===== config.mk =====
export PLATFORM = ihp-sg13g2
export DESIGN_NAME = cpc_mem_sched
export DESIGN_NICKNAME = d
export VERILOG_FILES = /design/src/rtl/cpc_mem_sched.sv
export SDC_FILE = /design/constraint.sdc
export NUM_CORES = 1
export LEC_CHECK = 0
export BUFFER_PORTS_ARGS = -buffer_cell sg13g2_buf_1
export CELL_PAD_IN_SITES_DETAIL_PLACEMENT = 2
export CELL_PAD_IN_SITES_GLOBAL_PLACEMENT = 2
export CORE_ASPECT_RATIO = 0.5
export CORE_UTILIZATION = 43
export CTS_BUF_LIST = sg13g2_buf_16
export DETAILED_ROUTE_END_ITERATION = 10
export GPL_TIMING_DRIVEN = 0
export HOLD_SLACK_MARGIN = 0.15
export MAX_ROUTING_LAYER = Metal4
export PLACE_DENSITY = 0.84
export SETUP_SLACK_MARGIN = 0.05
export SYNTH_ARGS = -nofsm -noshare
export SYNTH_HDL_FRONTEND = slang
export SYNTH_SLANG_ARGS = --single-unit

===== constraint.sdc =====
create_clock -name clk -period 3.6 [get_ports clk]
set_input_delay 1.08 -clock clk [delete_from_list [all_inputs] [get_ports clk]]
set_output_delay 1.08 -clock clk [all_outputs]
set_load 0.05 [all_outputs]

===== src/rtl/cpc_mem_sched.sv =====
// Shared-memory slot scheduler: interleaves video word fetches and CPU
// accesses on one byte-wide memory port, four slots per 1 MHz cycle.
// Ports:
//   clk, reset_n        clock, async active-low reset
//   ce_4p               4 MHz tick enable; the slot sequencer advances on ticks only
//   no_wait             turbo: no CPU wait states, CPU pre-empts any slot
//   cpu_*               CPU request side (level MREQ/IORQ, address, data), cpu_din read data
//   wait_n              CPU wait, active-low (combinational assert on detection)
//   cyc1MHz             high while in the idle slot (phase 3)
//   vid_addr/vid_data   video word address in, fetched word out, vid_valid strobe
//   mem_*               shared memory port, data valid at the end of the slot
module cpc_mem_sched #(
    parameter logic [22:0] VBASE = 23'h000000
) (
    input  logic        clk,
    input  logic        reset_n,
    input  logic        ce_4p,
    input  logic        no_wait,
    input  logic        cpu_mreq,
    input  logic        cpu_iorq,
    input  logic        cpu_wr,
    input  logic [22:0] cpu_addr,
    input  logic [7:0]  cpu_dout,
    output logic [7:0]  cpu_din,
    output logic        wait_n,
    output logic        cyc1MHz,
    input  logic [14:0] vid_addr,
    output logic [15:0] vid_data,
    output logic        vid_valid,
    output logic [22:0] mem_addr,
    output logic [7:0]  mem_dout,
    input  logic [7:0]  mem_din,
    output logic        mem_rd,
    output logic        mem_wr
);

    localparam int unsigned AW = 23;
    localparam int unsigned VW = 15;

    typedef enum logic [1:0] {
        PH_VLO  = 2'd0,
        PH_VHI  = 2'd1,
        PH_CPU  = 2'd2,
        PH_IDLE = 2'd3
    } phase_e;

    phase_e          phase, phase_nx;
    logic            acc_q, pending, io_q, wr_q;
    logic [AW-1:0]   addr_q;
    logic [7:0]      dout_q;
    logic [VW-1:0]   vaddr_q;
    logic [7:0]      lo_q;
    logic            cpu_slot;   // current slot is a CPU memory cycle
    logic            vid_lost;   // current video frame lost a slot (or is the post-reset partial frame)

    logic            acc_c, new_c, det_c, req_mem_c, serve_c, io_done_c;
    logic            sel_wr_c;
    logic [AW-1:0]   sel_addr_c;
    logic [7:0]      sel_dout_c;

    // Next phase, request detection and slot arbitration
    always_comb begin
        phase_nx   = phase_e'(2'(phase + 2'd1));
        acc_c      = cpu_mreq | cpu_iorq;
        new_c      = reset_n & acc_c & ~acc_q & ~pending;
        det_c      = ce_4p & new_c;
        // a request detected on this tick may be served in the slot it opens
        sel_addr_c = pending ? addr_q : cpu_addr;
        sel_dout_c = pending ? dout_q : cpu_dout;
        sel_wr_c   = pending ? wr_q   : cpu_wr;
        req_mem_c  = (pending & ~io_q & ~cpu_slot) | (det_c & ~cpu_iorq);
        serve_c    = ce_4p & req_mem_c & ((phase_nx == PH_CPU) | no_wait);
        io_done_c  = ce_4p & pending & io_q & (no_wait | (phase == PH_IDLE));
        wait_n     = no_wait | ~(pending | new_c);
    end

    // Slot sequencer and output registers
    always_ff @(posedge clk or negedge reset_n) begin
        if (!reset_n) begin
            phase     <= PH_VLO;
            cyc1MHz   <= 1'b0;
            acc_q     <= 1'b0;
            pending   <= 1'b0;
            io_q      <= 1'b0;
            wr_q      <= 1'b0;
            addr_q    <= '0;
            dout_q    <= '0;
            vaddr_q   <= '0;
            lo_q      <= '0;
            cpu_slot  <= 1'b0;
            vid_lost  <= 1'b1;
            cpu_din   <= 8'hFF;
            vid_data  <= '0;
            vid_valid <= 1'b0;
            mem_addr  <= '0;
            mem_dout  <= '0;
            mem_rd    <= 1'b0;
            mem_wr    <= 1'b0;
        end else begin
            vid_valid <= 1'b0;
            if (ce_4p) begin
                phase   <= phase_nx;
                cyc1MHz <= (phase_nx == PH_IDLE);
                acc_q   <= acc_c;

                if (det_c) begin
                    pending <= 1'b1;
                    addr_q  <= cpu_addr;
                    dout_q  <= cpu_dout;
                    wr_q    <= cpu_wr;
                    io_q    <= cpu_iorq;
                end

                // close the slot that is ending on this tick
                if (cpu_slot) begin
                    pending <= 1'b0;
                    if (!wr_q) begin
                        cpu_din <= mem_din;
                    end
                end else if ((phase == PH_VLO) && mem_rd) begin
                    lo_q <= mem_din;
                end else if ((phase == PH_VHI) && mem_rd && !vid_lost) begin
                    vid_data  <= {mem_din, lo_q};
                    vid_valid <= 1'b1;
                end
                if (io_done_c) begin
                    pending <= 1'b0;
                end

                // open the next slot
                mem_rd   <= 1'b0;
                mem_wr   <= 1'b0;
                mem_dout <= '0;
                cpu_slot <= 1'b0;
                if (phase_nx == PH_VLO) begin
                    vaddr_q  <= vid_addr;
                    vid_lost <= 1'b0;
                end
                if (serve_c) begin
                    cpu_slot <= 1'b1;
                    mem_addr <= sel_addr_c;
                    mem_rd   <= ~sel_wr_c;
                    mem_wr   <= sel_wr_c;
                    mem_dout <= sel_wr_c ? sel_dout_c : 8'h00;
                    if ((phase_nx == PH_VLO) || (phase_nx == PH_VHI)) begin
                        vid_lost <= 1'b1;
                    end
                end else if (phase_nx == PH_VLO) begin
                    mem_addr <= VBASE + AW'({vid_addr, 1'b0});
                    mem_rd   <= 1'b1;
                end else if (phase_nx == PH_VHI) begin
                    mem_addr <= VBASE + AW'({vaddr_q, 1'b1});
                    mem_rd   <= 1'b1;
                end
            end
        end
    end

endmodule


* Word level (Yosys, flattened, before mapping)
Index checks and enable logic that the tools add are counted.
** Storage, ports and cells
- Register bits :: 121
- Latch bits :: 0
- Bits in writable memories :: 0
- ROM bits :: 0
- Output and inout bits :: 60
- Memories kept :: 0
** Operators by class
- Add/subtract/negate cells :: 1
- Multiply operators :: 0
- Divide/modulo/power cells :: 0
- $lt $le $gt $ge :: 0
- Equal/unequal tests :: 5
- Shifts and indexed selects :: 0
- Mux-type cells :: 23
- Bitwise gates (word level) :: 27
- Reductions and logical operators :: 16
** Operator list (number)
- 2-to-1 mux 23 bit :: 4
- 2-to-1 mux 8 bit :: 3
- 2-to-1 mux 1 bit :: 16
- bitwise AND 1 bit :: 12
- NOT 1 bit :: 9
- AND reduction 2 bit :: 4
- equality test 2 bit (second input constant) :: 3
- bitwise OR 1 bit :: 6
- AND reduction 3 bit :: 2
- nonzero test 3 bit :: 2
- equality test 2 x 1 -> 1 bit (second input constant) :: 2
- zero test 2 bit :: 2
- AND reduction 4 bit :: 1
- logical AND 1 bit :: 3
- adder 2 x 1 -> 2 bit (second input constant) :: 1
- zero test 1 bit :: 1
- logical OR 1 bit :: 1

* Depth between registers and ports, before layout
- Word-level depth :: 11
- Depth in mapped cells :: 7
- Mapped depth without buffers :: 4

* Least setup slack after synthesis
No wires, ideal clock.
- Kind :: input to output
- From :: input port reset_n
- To :: output port wait_n
- Arrival :: 1.497 ns
- Required time :: 2.520 ns
- Slack :: 1.023 ns
- Stages on the path :: 3
- Path buffers :: 0
- Path through :: nand2b_1 > o21ai_1 > nand2_1
** Between the ends
- Cells in the longest elaborated chain, start to end :: 6
** RTL lines
- from (decl) :: line 16 : input logic reset_n,
- bitwise AND 1 bit (3 in series) :: line 65 : new_c = reset_n & acc_c & ~acc_q & ~pending;
- bitwise OR 1 bit :: line 74 : wait_n = no_wait | ~(pending | new_c);
- NOT 1 bit :: line 74
- bitwise OR 1 bit :: line 74
- to (decl) :: line 25 : output logic wait_n,
Every way passes these cells.

* Worst setup path after layout
Same ends and word-level chain as after synthesis.

==> impl_metrics.py <==
metrics = {
    "run_status": {
        "status": "complete, but fails checks",
        "violations": "max-fanout violations",
    },
    "timing": {
        "setup_violations": 0,
        "fin_worst_skew_ns": 0.004301,
        "hold_viol_final": 0,
        "layout_min_cycle_time_ns": 3.323,
        "slew_headroom": 0.8493,
        "finalHoldWorstSlack_ns": 0.2786,
        "post-route-period-util": 0.9230,
        "drv_slew": 0,
        "worst_pin_slew_ns": 0.3780,
        "worst_slack_ns": 0.2771,
        "fin_setup_tns_ns": 0,
        "timing.fmax_mhz": 300.9,
        "rsz0062_at_grt": "false",
        "drv_fanout": 1,
    },
    "global_routing": {
        "grt.total_usage": 0.1282,
        "grt_antenna_before_repair": 0,
        "grt_pass1_wl_um": 36630,
        "grt_pass1_vias": 4491,
        "grt_start_max_net_pins": 17,
        "grt_overflow": 0,
    },
    "synthesis": {
        "yosys.cell_types.count": 28,
        "ys_top_cells_by_area": "dfrbpq_1 (59%), mux2_1 (28%), a21o_1 (1.3%)",
        "synth-seq-area-share": 0.5910,
        "synth_top_area_frac": 0.5910,
        "syn-num-nets": 466,
        "synth_largest_area_cell": "dfrbpq_1",
        "syn_area_per_cell_um2": 24.77,
        "yosys_warnings": 1,
        "synth_area_mm2": 0.01003,
        "ys_ff_latch": 121,
        "netlist_instances": 405,
    },
    "clock_tree": {
        "numCtsBuffers": 49,
        "cts.sinks": 121,
        "tritoncts": "done",
        "path_clk_slew_ns": 0.02,
        "clock_latency_ns": 0.28,
        "cts_max_level": 5,
        "cts_hold_buf": 0,
        "clock_path_buffers": 3,
        "clockRootBuffer": "buf_16",
    },
    "worst_setup_path": {
        "critPathCapture": "wait_n",
        "cp_max_fo": 8,
        "r2r-start": "pending$_DFFE_PN0P_",
        "cp-end-kind": "primary output",
        "crit_type": "input pin to primary output",
        "worst_ep_arrival_time_ns": 2.24,
        "critPathRequiredTime_ns": 2.52,
        "start_kind": "input pin",
        "r2r_setup_slack_ns": 1.82,
        "reg2reg_depth": 8,
        "startpoint": "reset_n",
        "r2r-end": "mem_addr[9]$_DFFE_PN0P_",
    },
    "floorplanning": {
        "core-area_mm2": 0.02281,
        "nWellTaps": 0,
        "die_w_um": 251.0,
        "die_h_um": 143.0,
        "design.die.area_mm2": 0.03589,
        "start_util": 0.4397,
        "rows": 28,
        "io_pins": 121,
    },
    "drt": {
        "routedWlPerCell_um": 39.15,
        "vias": 3920,
        "drt-vias-per-instance": 6.323,
        "initialDrtViolationCount": 178,
        "ant_nets": 0,
        "wl_um": 24280,
        "drc": 0,
        "firstDrtPassIters": 4,
    },
    "final_layout": {
        "antenna_cells": 0,
        "final_cell_mix": "buf_1 (166), mux2_1 (156), dfrbpq_1 (121)",
        "area_growth_pct": 34.06,
        "final_cells": 620,
        "final_common_cell": "buf_1",
        "fin_util": 0.5895,
        "drive_gt1_frac": 0.1177,
        "nets": 676,
        "design_area_mm2": 0.01345,
    },
    "power_and_ir_drop": {
        "intPower_mw": 5.415,
        "sw_frac_of_total": 0.2553,
        "p_sw_mw": 1.857,
        "vdd_drop_max_mv": 4.041,
        "p_leak_nw": 704.9,
        "p_per_area_mw_per_mm2": 540.9,
        "power_mw": 7.273,
        "p_comb_frac": 0.246,
        "seqPwrFrac": 0.390,
        "clock_power_share": 0.364,
    },
    "placement": {
        "dpl.cell_count": 564,
        "gp_congestion": 0.5915,
        "placed_area_mm2": 0.01118,
        "hpwl_um": 16420,
        "place_ws_ns": 0.1912,
        "portBuffers": 119,
    },
    "worst_hold_path": {
        "hold_class": "flop to flop",
    },
    "job": {
        "cap_viol_max_count": 0,
    },
}
==> cell usage after synthesis <==
cell	count
buf_8	5
nor3_1	2
a221oi_1	1
nand2b_2	1
and2_1	8
nand2_1	15
mux2_1	156
o21ai_1	13
a21oi_2	1
buf_4	4
buf_2	9
or4_1	1
nand3_1	3
dfrbpq_1	121
buf_16	1
a21o_1	10
inv_1	15
buf_1	8
xor2_1	1
nor2_1	5
nand2b_1	3
nor2b_2	1
nor2b_1	11
nand2_2	1
a21oi_1	5
nand3b_1	1
xnor2_1	2
a22oi_1	1
==> power by group through the flow <==
stage               Sequential [mW]  Clock (mW)  Combinational (mW)
CTS                            2.85        2.65                1.81
finish                         2.84        2.64                1.79
floorplan                      3.15           0               0.983
global route                   2.89        2.73                1.92
global placement               2.84           0                1.68
detailed placement             2.84           0                1.76
==> layout make-up <==
type	count	area, µm²
clock buffer	49	2223
timing repair buffer	159	1156
sequential	121	5928
inverter	15	81.65
multi-input combinational	242	3660
fill	1195	9364
clock inverter	7	38.10
buffer	27	361.1
==> per-layer routing <==
layer,vias to the layer above,wire (µm),global-route usage
Metal5,-,0,-
Metal4,0,355,0
Metal3,63,9671,0.1319
Metal2,1913,14250,0.2514
Metal1,1944,-,-
==> flip-flops by register name, summed over array words and instances (netlist names), 2 cells and up <==
name	cells
dout_q	8
phase	2
mem_addr	23
vid_data	16
cpu_din	8
vaddr_q	15
addr_q	23
mem_dout	8
lo_q	8
==> worst min path at each step <==
stage                                start                endpoint  depth (start not counted)
CTS                 cpu_din[6]$_DFFE_PN1P_  cpu_din[6]$_DFFE_PN1P_                          2
finish              cpu_din[6]$_DFFE_PN1P_  cpu_din[6]$_DFFE_PN1P_                          2
floorplan           cpu_din[0]$_DFFE_PN1P_  cpu_din[0]$_DFFE_PN1P_                          2
global route        cpu_din[2]$_DFFE_PN1P_  cpu_din[2]$_DFFE_PN1P_                          2
global placement    cpu_din[3]$_DFFE_PN1P_  cpu_din[3]$_DFFE_PN1P_                          2
detailed placement  cpu_din[6]$_DFFE_PN1P_  cpu_din[6]$_DFFE_PN1P_                          2
==> critical path: stages <==
cell,delay [ns]
buf_1,0.12
buf_1,0.22
buf_2,0.21
nand2b_1,0.16
o21ai_1,0.16
nand2_1,0.10
buf_1,0.20
==> repair_timing <==
| action | in CTS | in global routing |
|---|---|---|
| endpoints found under the hold margin | 0 | 0 |
| gates resized for setup | 0 | 1 |
| setup buffers | 0 | 0 |
| endpoints found under the setup margin | 0 | 1 |
==> kinds of logic (layout without fill, tap and decap cells) <==
kind of cell | after synthesis | in the layout | synth area share
multiplexers | 156 | 156 | 0.2822
XOR/XNOR | 3 | 3 | 0.004342
AND/OR/NAND/NOR | 52 | 52 | 0.04541
AO/OA/AOI/OAI | 31 | 31 | 0.03292
buffers and inverters | 42 | 257 | 0.04414
flip-flops | 121 | 121 | 0.5910
(Power assumes the default switching activity.)
